[config.mk]
export PLATFORM = ihp-sg13g2
export DESIGN_NAME = instruction_loader
export DESIGN_NICKNAME = d
export VERILOG_FILES = /design/src/rtl/instruction_loader_pkg.sv /design/src/rtl/instruction_loader_byte_word_assembler.sv /design/src/rtl/instruction_loader.sv
export SDC_FILE = /design/constraint.sdc
export NUM_CORES = 1
export LEC_CHECK = 0
export BUFFER_PORTS_ARGS = -buffer_cell sg13g2_buf_2
export CORE_MARGIN = 20
export CORE_UTILIZATION = 40
export DETAILED_ROUTE_END_ITERATION = 16
export HOLD_SLACK_MARGIN = 0.03
export PLACE_DENSITY = 0.69
export SYNTH_ARGS = -nofsm -noshare
export SYNTH_HDL_FRONTEND = slang
export SYNTH_SLANG_ARGS = --single-unit
[constraint.sdc]
create_clock -name i_clk -period 0.9 [get_ports i_clk]
set_input_delay 0.045 -clock i_clk [delete_from_list [all_inputs] [get_ports i_clk]]
set_output_delay 0.045 -clock i_clk [all_outputs]
set_load 0.1 [all_outputs]
[src/rtl/instruction_loader_pkg.sv]
// Shared constants for the instruction loader: byte width, FSM encodings and
// the default end-of-program marker.
package instruction_loader_pkg;

    localparam int BYTE_SIZE = 8;

    localparam logic [2:0] S_IDLE    = 3'd0;
    localparam logic [2:0] S_CLEAR   = 3'd1;
    localparam logic [2:0] S_RECEIVE = 3'd2;
    localparam logic [2:0] S_WRITE   = 3'd3;
    localparam logic [2:0] S_DONE    = 3'd4;
    localparam logic [2:0] S_ERROR   = 3'd5;

    localparam logic [31:0] DEFAULT_HALT_WORD = 32'hFFFF_FFFF;

    typedef enum logic [2:0] {
        ST_IDLE    = S_IDLE,
        ST_CLEAR   = S_CLEAR,
        ST_RECEIVE = S_RECEIVE,
        ST_WRITE   = S_WRITE,
        ST_DONE    = S_DONE,
        ST_ERROR   = S_ERROR
    } loader_state_t;

endpackage

[src/rtl/instruction_loader_byte_word_assembler.sv]
// Shifts incoming bytes MSB-first into a word and flags the byte that
// completes it.
module byte_word_assembler
    import instruction_loader_pkg::*;
#(
    parameter int WORD_SIZE_IN_BYTES = 4
) (
    input  logic                                  clk,
    input  logic                                  rst_n,
    input  logic                                  load_en,
    input  logic                                  clear,
    input  logic [BYTE_SIZE-1:0]                  data,
    output logic [WORD_SIZE_IN_BYTES*BYTE_SIZE-1:0] word,
    output logic                                  word_ready
);

    localparam int WORD_W = WORD_SIZE_IN_BYTES * BYTE_SIZE;
    localparam int CNT_W  = (WORD_SIZE_IN_BYTES > 1) ? $clog2(WORD_SIZE_IN_BYTES) : 1;
    localparam logic [CNT_W-1:0] LAST_BYTE = CNT_W'(WORD_SIZE_IN_BYTES - 1);

    logic [WORD_W-1:0] shift;
    logic [CNT_W-1:0]  byte_count;

    always_ff @(posedge clk or negedge rst_n) begin
        if (!rst_n) begin
            shift      <= '0;
            byte_count <= '0;
        end else if (clear) begin
            byte_count <= '0;
        end else if (load_en) begin
            shift <= (shift << BYTE_SIZE) | WORD_W'(data);
            if (byte_count == LAST_BYTE)
                byte_count <= '0;
            else
                byte_count <= byte_count + CNT_W'(1);
        end
    end

    assign word       = shift;
    assign word_ready = load_en && (byte_count == LAST_BYTE);

endmodule

[src/rtl/instruction_loader.sv]
// Loader FSM: clears instruction memory, assembles bytes into words, writes
// them one by one and stops on the halt word or when memory is full.
module instruction_loader
    import instruction_loader_pkg::*;
#(
    parameter int WORD_SIZE_IN_BYTES = 4,
    parameter int MEM_SIZE_IN_WORDS  = 10,
    parameter logic [WORD_SIZE_IN_BYTES*BYTE_SIZE-1:0] HALT_WORD =
        (WORD_SIZE_IN_BYTES*BYTE_SIZE)'(DEFAULT_HALT_WORD)
) (
    input  logic                                      i_clk,
    input  logic                                      i_reset,
    input  logic                                      i_load_start,
    input  logic                                      i_abort,
    input  logic [BYTE_SIZE-1:0]                      i_byte,
    input  logic                                      i_byte_valid,
    output logic                                      o_byte_ready,
    output logic                                      o_mem_clear,
    output logic                                      o_instruction_write,
    output logic [WORD_SIZE_IN_BYTES*BYTE_SIZE-1:0]   o_instruction,
    output logic [$clog2(MEM_SIZE_IN_WORDS+1)-1:0]    o_word_count,
    output logic                                      o_busy,
    output logic                                      o_load_done,
    output logic                                      o_load_error
);

    localparam int WORD_W  = WORD_SIZE_IN_BYTES * BYTE_SIZE;
    localparam int COUNT_W = $clog2(MEM_SIZE_IN_WORDS + 1);
    localparam logic [COUNT_W-1:0] LAST_SLOT = COUNT_W'(MEM_SIZE_IN_WORDS - 1);

    loader_state_t     state, next_state;
    logic [WORD_W-1:0] word;
    logic [WORD_W-1:0] last_word;
    logic [COUNT_W-1:0] word_count;
    logic              word_ready;
    logic              byte_xfer;
    logic              clear_fire;
    logic              write_fire;

    // Abort wins over everything, so it also gates the handshake and strobes.
    assign byte_xfer  = (state == ST_RECEIVE) && i_byte_valid && !i_abort;
    assign clear_fire = (state == ST_CLEAR) && !i_abort;
    assign write_fire = (state == ST_WRITE) && !i_abort;

    byte_word_assembler #(
        .WORD_SIZE_IN_BYTES(WORD_SIZE_IN_BYTES)
    ) u_assembler (
        .clk        (i_clk),
        .rst_n      (i_reset),
        .load_en    (byte_xfer),
        .clear      ((state == ST_CLEAR) || (state == ST_WRITE)),
        .data       (i_byte),
        .word       (word),
        .word_ready (word_ready)
    );

    always_ff @(posedge i_clk or negedge i_reset) begin
        if (!i_reset)
            state <= ST_IDLE;
        else
            state <= next_state;
    end

    always_comb begin
        next_state = state;
        if (i_abort) begin
            next_state = ST_IDLE;
        end else begin
            case (state)
                ST_IDLE:    if (i_load_start) next_state = ST_CLEAR;
                ST_CLEAR:   next_state = ST_RECEIVE;
                ST_RECEIVE: if (word_ready) next_state = ST_WRITE;
                ST_WRITE: begin
                    if (word == HALT_WORD)
                        next_state = ST_DONE;
                    else if (word_count == LAST_SLOT)
                        next_state = ST_ERROR;
                    else
                        next_state = ST_RECEIVE;
                end
                ST_DONE, ST_ERROR: if (i_load_start) next_state = ST_CLEAR;
                default:    next_state = ST_IDLE;
            endcase
        end
    end

    always_ff @(posedge i_clk or negedge i_reset) begin
        if (!i_reset) begin
            word_count <= '0;
            last_word  <= '0;
        end else if (clear_fire) begin
            word_count <= '0;
            last_word  <= '0;
        end else if (write_fire) begin
            word_count <= word_count + COUNT_W'(1);
            last_word  <= word;
        end
    end

    assign o_byte_ready        = (state == ST_RECEIVE) && !i_abort;
    assign o_mem_clear         = clear_fire;
    assign o_instruction_write = write_fire;
    assign o_instruction       = (state == ST_WRITE) ? word : last_word;
    assign o_word_count        = word_count;
    assign o_busy              = (state == ST_CLEAR) || (state == ST_RECEIVE) || (state == ST_WRITE);
    assign o_load_done         = (state == ST_DONE);
    assign o_load_error        = (state == ST_ERROR);

endmodule

==> flow_summary_export.csv, run 1 <==
group,metric,value,unit
min_path,worstHoldEndpoint,"state[2]",
floorplanning,start_util,42.0,%
detailed_routing,routed_wl,14900,µm
detailed_routing,wl_per_cell,28.2,µm
critical_path,r2r_cells,10,
detailed_routing,drtIter0Drc,214,
timing,fin_worst_skew,5.24,ps
placement,place_ws,-69.8,ps
timing,period_minus_slack,1300,ps
final_layout,fin_nets,530,
yosys,ys_ff_latch,73,
cts,cts.root.buffer_cell,"buf_4",
yosys,avgSynthCellArea,20.0,µm²
timing,max_freq,0.769,GHz
flow_run,maxCapViolations,0,
grt,globalRouteOverflowTotal,0,
final_layout,layout_commonest_cell,"buf_1",
grt,grt_pass1_wl,21500,µm
min_path,hp-class,"primary input to flip-flop",
final_layout,layout-drive-gt1-share,34.8,%
final_layout,antennaDiodeCount,0,
critical_path,crit_type,"flip-flop to output port",
status,status,"complete, but fails checks",
min_path,hp-start,"i_abort",
floorplanning,tap_cells,0,
status,violations,"max-fanout violations, negative setup slack",
grt,grt_max_degree,17,
floorplanning,coreArea,15300,µm²
floorplanning,die_h,167,µm
floorplanning,die_area,27700,µm²
final_layout,final_cell_mix,"buf_1 (84), dfrbpq_1 (66), buf_16 (51)",
timing,rsz0062_at_grt,"true",
timing,finalWorstSetupSlack,-400,ps
timing,worst_pin_slew,302,ps
timing,drv_fanout,1,
cts,cts_buffers,17,
timing,slew_violations,0,
critical_path,startpoint_type,"flip-flop",
critical_path,required,850,ps
placement,dp_hpwl,9750,µm
detailed_routing,via_per_inst,5.98,
placement,gp_congestion,0.510,
pwr,pwr_density_cell,1270,nW/µm²
detailed_routing,vias,3164,
yosys,yosys_warnings,1,
timing,setup_tns,-23270,ps
floorplanning,placementRows,32,
pwr,p_leak,0.439,µW
detailed_routing,drc,0,
yosys,yosysSeqAreaShare,55.8,%
timing,finalCritPeriodShare,144,%
cts,tritoncts,"built",
cts,cts.path.max_buffers,2,
cts,cts.sink_count,73,
yosys,syn_nets,333,
min_path,holdPathStages,5,
yosys,synth_cells,320,
cts,clk_pin_slew,30,ps
grt,grt.total_usage,6.69,%
critical_path,worstSetupEndpointType,"output port",
cts,clock_latency,330,ps
floorplanning,io_pins,55,
pwr,ir_worst_vdd,11.1,mV
final_layout,area_growth,67.9,%
cts,htreeDepth,4,
grt,antenna_found_initial,0,
yosys,synth_cell_types,23,
detailed_routing,ant_nets,0,
critical_path,rrSetupSlack,-280,ps
timing,setup_viol,111,
placement,place.port_buffers,54,
critical_path,r2r-end,"o_word_count[3]",
critical_path,crit_fanout,7,
timing,final-hold-violation-count,0,
critical_path,reg2reg_from,"state[0]",
detailed_routing,drtPass1Iterations,4,
critical_path,arrival,1250,ps
yosys,synth_area,6410,µm²
grt,first_global_vias,3196,
timing,relSlewSlack,88.0,%
floorplanning,die_width,167,µm
==> how the worst max path moves through the flow <==
| stage | start | endpoint | slack (ps) | depth (start not counted) |
|---|---|---|---|---|
| floorplan | state[1] | o_load_done | -190 | 3 |
| global placement | state[1] | last_word[8] | -20 | 5 |
| detailed placement | state[1] | last_word[4] | -70 | 5 |
| CTS | state[1] | o_instruction[30] | -370 | 6 |
| global route | state[1] | o_instruction[16] | -460 | 6 |
| finish | state[1] | o_instruction[16] | -400 | 6 |
==> per-stage QoR <==
| stage | total power, µW | util, % | hold WS, ps | std cells | instance area (µm²) |
|---|---|---|---|---|---|
| global placement | 10800 | 59.1 | 241 | 456 | 9030 |
| finish | 13700 | 70.4 | 106 | 529 | 10800 |
| detailed placement | 10900 | 59.1 | 242 | 456 | 9030 |
| global route | 14100 | 70.4 | 99.5 | 529 | 10800 |
| CTS | 13400 | 67.5 | 102 | 516 | 10300 |
| floorplan | 8680 | - | 142 | 320 | 6480 |
==> state kept, by name, summed over array words and instances, names as in the netlist <==
name and cells:
last_word 32, u_assembler.word 32, o_word_count 4, state 3, u_assembler.byte_count 2
==> routing by layer <==
layer | vias up | global-route usage, % | wire [µm]
Metal3 | 108 | 10.0 | 5870
Metal1 | 1584 | - | -
Metal5 | - | 0 | 0
Metal4 | 0 | 0 | 483
Metal2 | 1472 | 17.6 | 8570
==> power by group <==
part / internal, µW / total, µW / switching [µW]
Sequential: 5830 / 6220 / 389
Combinational: 2430 / 5080 / 2660
Clock: 1450 / 2360 / 916
Total: 9700 / 13700 / 3960
==> final cells by class <==
class | count | area [µm²]
multi-input combinational | 191 | 2510
clock inverter | 7 | 38.1
inverter | 37 | 210
clock buffer | 24 | 443
sequential | 73 | 3590
fill | 565 | 4520
timing repair buffer | 197 | 3970
==> repair_timing <==
| action | CTS | global route |
|---|---|---|
| hold buffers | 13 | 0 |
| setup endpoints to repair | 101 | 111 |
| pin swaps | 10 | 19 |
| setup buffers | 18 | 18 |
| gates resized for setup | 50 | 42 |
| hold endpoints to repair | 14 | 0 |
==> synth_stat cells <==
cell / number / area share [%]
a21o_1: 3 / 0.59
a21oi_1: 6 / 0.85
and2_1: 6 / 0.85
buf_1: 4 / 0.45
buf_2: 5 / 0.71
buf_4: 6 / 1.4
buf_8: 4 / 1.5
dfrbpq_1: 73 / 56
inv_1: 37 / 3.1
mux2_1: 65 / 18
nand2_1: 7 / 0.79
nand2_2: 1 / 0.17
nand2b_1: 4 / 0.57
nand2b_2: 1 / 0.23
nand3_1: 34 / 4.8
nand4_1: 11 / 1.9
nor2_1: 3 / 0.34
nor2_2: 2 / 0.34
nor2b_2: 1 / 0.20
nor3_1: 3 / 0.42
nor4_1: 4 / 0.68
o21ai_1: 37 / 5.2
xnor2_1: 3 / 0.68
==> cells by family after synthesis <==
logic type | share of synthesized area, %
mux | 18.4
flops | 55.8
simple gates | 11.3
buf+inv | 7.14
xor+xnor | 0.680
compound gates | 6.68
==> worst max-delay path: stages, from the launching register on <==
cell and delay [ps]:
dfrbpq_2 190, nor2b_2 120, nand2_2 110, buf_8 120, buf_1 90, mux2_2 190
buf_16 110
Power figures use the tool's default switching activity.
==> run 2, diff against run 1 <==
--- a/config.mk
+++ b/config.mk
@@ -10,7 +10,7 @@
 export CORE_UTILIZATION = 40
 export DETAILED_ROUTE_END_ITERATION = 16
 export HOLD_SLACK_MARGIN = 0.03
-export PLACE_DENSITY = 0.69
+export PLACE_DENSITY = 0.66
 export SYNTH_ARGS = -nofsm -noshare
 export SYNTH_HDL_FRONTEND = slang
 export SYNTH_SLANG_ARGS = --single-unit
==> constraint.sdc (replaced) <==
create_clock -name i_clk -period 1.3 [get_ports i_clk]
set_input_delay 0.065 -clock i_clk [delete_from_list [all_inputs] [get_ports i_clk]]
set_output_delay 0.065 -clock i_clk [all_outputs]
set_load 0.02 [all_outputs]
==> flow_summary_export.csv, run 2 (synthesis gave the netlist of run 1 again) <==
group,metric,value,unit
grt,globalRouteOverflowTotal,0,
timing,final-hold-violation-count,0,
placement,gp_congestion,0.517,
grt,grt_pass1_wl,18500,µm
critical_path,startpoint_type,"flip-flop",
final_layout,layoutNonFillerInstCount,443,
detailed_routing,ant_nets,0,
critical_path,arrival,1190,ps
final_layout,layout-drive-gt1-share,21.9,%
floorplanning,die_h,167,µm
pwr,p_leak,0.513,µW
cts,clk_pin_slew,30,ps
min_path,hp-class,"primary input to flip-flop",
final_layout,final_cell_mix,"dfrbpq_1 (70), mux2_1 (65), buf_2 (51)",
timing,finalCritPeriodShare,96.4,%
final_layout,layout_commonest_cell,"dfrbpq_1",
final_layout,area_growth,24.2,%
critical_path,r2r_cells,7,
critical_path,slowest_delay,180,ps
detailed_routing,metal2_length,5920,µm
placement,place_ws,176,ps
detailed_routing,via_per_inst,5.93,
cts,clock_latency,330,ps
floorplanning,die_width,167,µm
critical_path,required,1240,ps
min_path,holdPathStages,3,
pwr,sw_frac_of_total,22.4,%
timing,finalWorstSetupSlack,47.2,ps
timing,fin_worst_skew,4.18,ps
timing,setup_viol,0,
floorplanning,coreArea,15300,µm²
pwr,p_seq_share,61.4,%
floorplanning,io_pins,55,
detailed_routing,drc,0,
detailed_routing,wl_metal3,5320,µm
status,status,"complete, but fails checks",
timing,period_minus_slack,1250,ps
critical_path,crit_type,"flip-flop to output port",
cts,cts.path.max_buffers,2,
critical_path,crit_slowest_cell,"dfrbpq_2",
detailed_routing,wl_metal4,215,µm
status,violations,"max-fanout violations",
critical_path,worstSetupEndpointType,"output port",
pwr,pwr_density_cell,926,nW/µm²
pwr,ir_worst_vdd,11.7,mV
cts,tritoncts,"built",
grt,grt.total_usage,5.88,%
grt,grt_max_degree,17,
timing,worst_pin_slew,240,ps
critical_path,crit_chain,"nor2b_2 -> nand2_2 -> buf_8 -> buf_8 -> mux2_1 -> buf_2",
pwr,pwr-share-comb,17.7,%
floorplanning,placementRows,32,
pwr,clkPwrFrac,20.8,%
cts,cts.sink_count,73,
floorplanning,die_area,27700,µm²
cts,cts.root.buffer_cell,"buf_4",
placement,place.port_buffers,54,
detailed_routing,vias,2626,
placement,dp_hpwl,8440,µm
timing,timing.hold.ws,286,ps
cts,cts_buffers,17,
detailed_routing,drtPass1Iterations,4,
pwr,power,7370,µW
final_layout,fin_nets,451,
flow_run,maxCapViolations,0,
cts,htreeDepth,4,
critical_path,crit_fanout,7,
timing,relSlewSlack,90.4,%
timing,drv_fanout,1,
detailed_routing,wl_per_cell,25.8,µm
pwr,p_switching,1650,µW
floorplanning,tap_cells,0,
grt,first_global_vias,2850,
grt,antenna_found_initial,0,
critical_path,crit_top_cell,"buf_8",
pwr,intPower,5720,µW
floorplanning,start_util,42.0,%
final_layout,postLayoutCoreUtil,52.1,%
final_layout,antennaDiodeCount,0,
detailed_routing,routed_wl,11500,µm
placement,dp_cells,399,
timing,max_freq,0.798,GHz
detailed_routing,drtIter0Drc,92,
timing,slew_violations,0,
timing,rsz0062_at_grt,"true",
==> run 2: changes by cell type in the layout (fill, tap and decap cells not counted), moves of 4 or more <==
cell / previous run / this run
mux2_1: 33 / 65
buf_8: 41 / 33
mux2_2: 32 / 0
dfrbpq_1: 66 / 70
buf_2: 29 / 51
dfrbpq_2: 7 / 3
buf_1: 84 / 36
buf_16: 51 / 0
==> run 2: routing by layer <==
layer / global-route usage (%) / part of all wire (%) / up-vias
Metal1: - / - / 1415
Metal3: 9.63 / 46 / 32
Metal5: 0 / 0 / -
Metal2: 14.4 / 52 / 1179
Metal4: 0 / 1.9 / 0
==> run 2: what timing repair did <==
action,in CTS,in global routing
endpoints found under the hold margin,15,0
hold buffers,13,0
endpoints found under the setup margin,30,30
gates resized for setup,12,14
pin swaps,1,0
setup buffers,5,2
==> run 2: layout make-up <==
type	instances	area [µm²]
Clock inverter	7	38.1
Multi-Input combinational cell	191	2390
Clock buffer	17	392
Timing Repair Buffer	118	1350
Inverter	37	201
Sequential cell	73	3580
Fill cell	850	7310
==> run 2: critical path: cells and delay by family, from the launching register on <==
family	cells	cell delay, ps
flip-flops	1	180
AND/OR/NAND/NOR	2	230
multiplexers	1	130
buffers and inverters	3	310
==> run 2: metrics by stage <==
step	cell area, µm²	setup TNS, ps
2_1_floorplan	6410	0
3_3_place_gp	7020	0
3_5_place_dp	7020	0
4_1_cts	7800	0
5_1_grt	7960	-442
6_report	7960	0
==> run 2: path summary, 6_finish.rpt <==
kind | startpoint | to | slack (ps)
max reg2reg | state[1] | state[2] | 100
max | state[1] | o_instruction[18] | 50
max in group asynchronous | i_reset | last_word[25] | 500
min reg2reg | last_word[16] | last_word[16] | 300
min | i_byte[2] | u_assembler.word[2] | 290
min in group asynchronous | i_reset | u_assembler.word[5] | 340
==> run 2: power groups by stage <==
| stage | Clock, µW | Combinational (µW) | Sequential, µW |
|---|---|---|---|
| 5_1_grt | 1660 | 1420 | 4620 |
| 3_5_place_dp | 0 | 1180 | 4570 |
| 4_1_cts | 1560 | 1270 | 4540 |
| 3_3_place_gp | 0 | 1170 | 4560 |
| 2_1_floorplan | 0 | 817 | 4400 |
| 6_report | 1540 | 1310 | 4530 |
==> run 3, diff against run 2 <==
--- a/config.mk
+++ b/config.mk
@@ -10,7 +10,6 @@
 export CORE_UTILIZATION = 40
 export DETAILED_ROUTE_END_ITERATION = 16
 export HOLD_SLACK_MARGIN = 0.03
-export PLACE_DENSITY = 0.66
 export SYNTH_ARGS = -nofsm -noshare
 export SYNTH_HDL_FRONTEND = slang
 export SYNTH_SLANG_ARGS = --single-unit
==> constraint.sdc (replaced) <==
create_clock -name i_clk -period 1.43 [get_ports i_clk]
set_input_delay 0.0715 -clock i_clk [delete_from_list [all_inputs] [get_ports i_clk]]
set_output_delay 0.0715 -clock i_clk [all_outputs]
set_load 0.02 [all_outputs]
==> flow_summary_export.csv, run 3 (synthesis gave the netlist of run 1 again) <==
group,metric,value,unit
status,status,"complete, but fails checks",
status,violations,"max-fanout violations",
detailed_routing,wl_per_cell,25.9,µm
final_layout,layout_commonest_cell,"dfrbpq_1",
critical_path,crit_type,"flip-flop to output port",
grt,globalRouteOverflowTotal,0,
detailed_routing,drtIter0Drc,88,
placement,gp_congestion,0.511,
final_layout,layout-drive-gt1-share,20.0,%
final_layout,filler_cell_count,874,
final_layout,area_growth,19.3,%
flow_run,maxCapViolations,0,
cts,clock_latency,330,ps
final_layout,fin_area,7640,µm²
timing,period_minus_slack,1370,ps
placement,dp_hpwl,8410,µm
floorplanning,tap_cells,0,
grt,grt.total_usage,5.66,%
pwr,ir_worst_vdd,8.65,mV
critical_path,worstSetupEndpointType,"output port",
detailed_routing,routed_wl,11300,µm
floorplanning,die_area,27700,µm²
timing,drv_fanout,1,
grt,antenna_found_initial,0,
final_layout,final_cell_mix,"dfrbpq_1 (72), mux2_1 (65), buf_2 (59)",
min_path,hp-class,"primary input to flip-flop",
floorplanning,io_pins,55,
critical_path,required,1360,ps
timing,finalCritPeriodShare,95.5,%
pwr,power,6590,µW
floorplanning,die_width,167,µm
detailed_routing,ant_nets,0,
timing,rsz0062_at_grt,"true",
grt,grt_max_degree,17,
cts,htreeDepth,4,
placement,place_area,7000,µm²
timing,max_freq,0.732,GHz
floorplanning,die_h,167,µm
critical_path,startpoint_type,"flip-flop",
cts,cts_buffers,17,
timing,setup_viol,0,
timing,worst_pin_slew,243,ps
timing,relSlewSlack,90.3,%
grt,grt_pass1_wl,18000,µm
placement,place.port_buffers,54,
timing,final-hold-violation-count,0,
final_layout,antennaDiodeCount,0,
detailed_routing,drc,0,
timing,fin_worst_skew,3.02,ps
floorplanning,placementRows,32,
critical_path,arrival,1290,ps
detailed_routing,via_per_inst,6.02,
cts,clk_pin_slew,30,ps
cts,cts.path.max_buffers,2,
floorplanning,coreArea,15300,µm²
cts,cts.root.buffer_cell,"buf_4",
grt,first_global_vias,2785,
pwr,pwr_density_cell,863,nW/µm²
detailed_routing,drtPass1Iterations,4,
floorplanning,start_util,42.0,%
cts,cts.sink_count,73,
final_layout,fin_nets,443,
critical_path,crit_fanout,8,
timing,slew_violations,0,
detailed_routing,vias,2617,
cts,tritoncts,"built",
pwr,p_leak,0.522,µW
## run 3: per-stage QoR
stage          setup TNS (ps)  std cells  worst slack, ps  hold WS [ps]  util (%)
3_3_place_gp                0        398              247           265      45.8
4_1_cts                     0        435             38.0           277      50.0
5_1_grt                  -361        435            -35.2           266      50.0
6_report                    0        435             64.0           291      50.0
3_5_place_dp                0        398              231           265      45.8
2_1_floorplan               0        320              510           169         -
## run 3: timing repair
action	4_1_cts	5_1_grt
gates resized for setup	4	1
gates cloned	0	0
setup endpoints to repair	21	21
hold endpoints to repair	14	0
setup buffers	1	0
hold buffers	12	0
## run 3: worst max-delay path, cell delays in order (launching register included)
cell,delay (ps)
dfrbpq_2,220
nor2b_2,140
nand2_2,80
buf_4,120
buf_2,140
mux2_1,160
buf_2,100
## run 3: worst paths after layout
path	from	slack [ps]	cells after the start	end
worst max-delay path	state[1]	60	6	o_instruction[12]
min in group asynchronous	i_reset	300	2	last_word[11]
worst min register to register	last_word[5]	300	2	last_word[5]
max in group asynchronous	i_reset	610	4	u_assembler.word[30]
worst max register to register	state[1]	220	6	u_assembler.word[6]
worst min-delay path	i_byte[1]	290	3	u_assembler.word[1]
## run 3: cell type report
| cell class | instances | area, µm² | area share, % |
|---|---|---|---|
| Sequential cell | 73 | 3580 | 46.8 |
| Multi-Input combinational cell | 191 | 2370 | 31.1 |
| Timing Repair Buffer | 110 | 1060 | 13.9 |
| Clock buffer | 17 | 392 | 5.13 |
| Inverter | 37 | 201 | 2.64 |
| Clock inverter | 7 | 38.1 | 0.499 |
## run 3: power breakdown
| part | internal (µW) | switching (µW) |
|---|---|---|
| clock network | 857 | 538 |
| registers | 3660 | 461 |
| logic | 589 | 483 |
| total | 5110 | 1480 |
## run 3: routing by layer
metal	GRT usage, %	vias to the layer above	wire [µm]	part of all wire [%]
Metal1	-	1398	-	-
Metal2	13.7	1191	5950	53
Metal3	9.31	28	5160	46
Metal4	0.113	0	146	1.3
Metal5	0	-	0	0
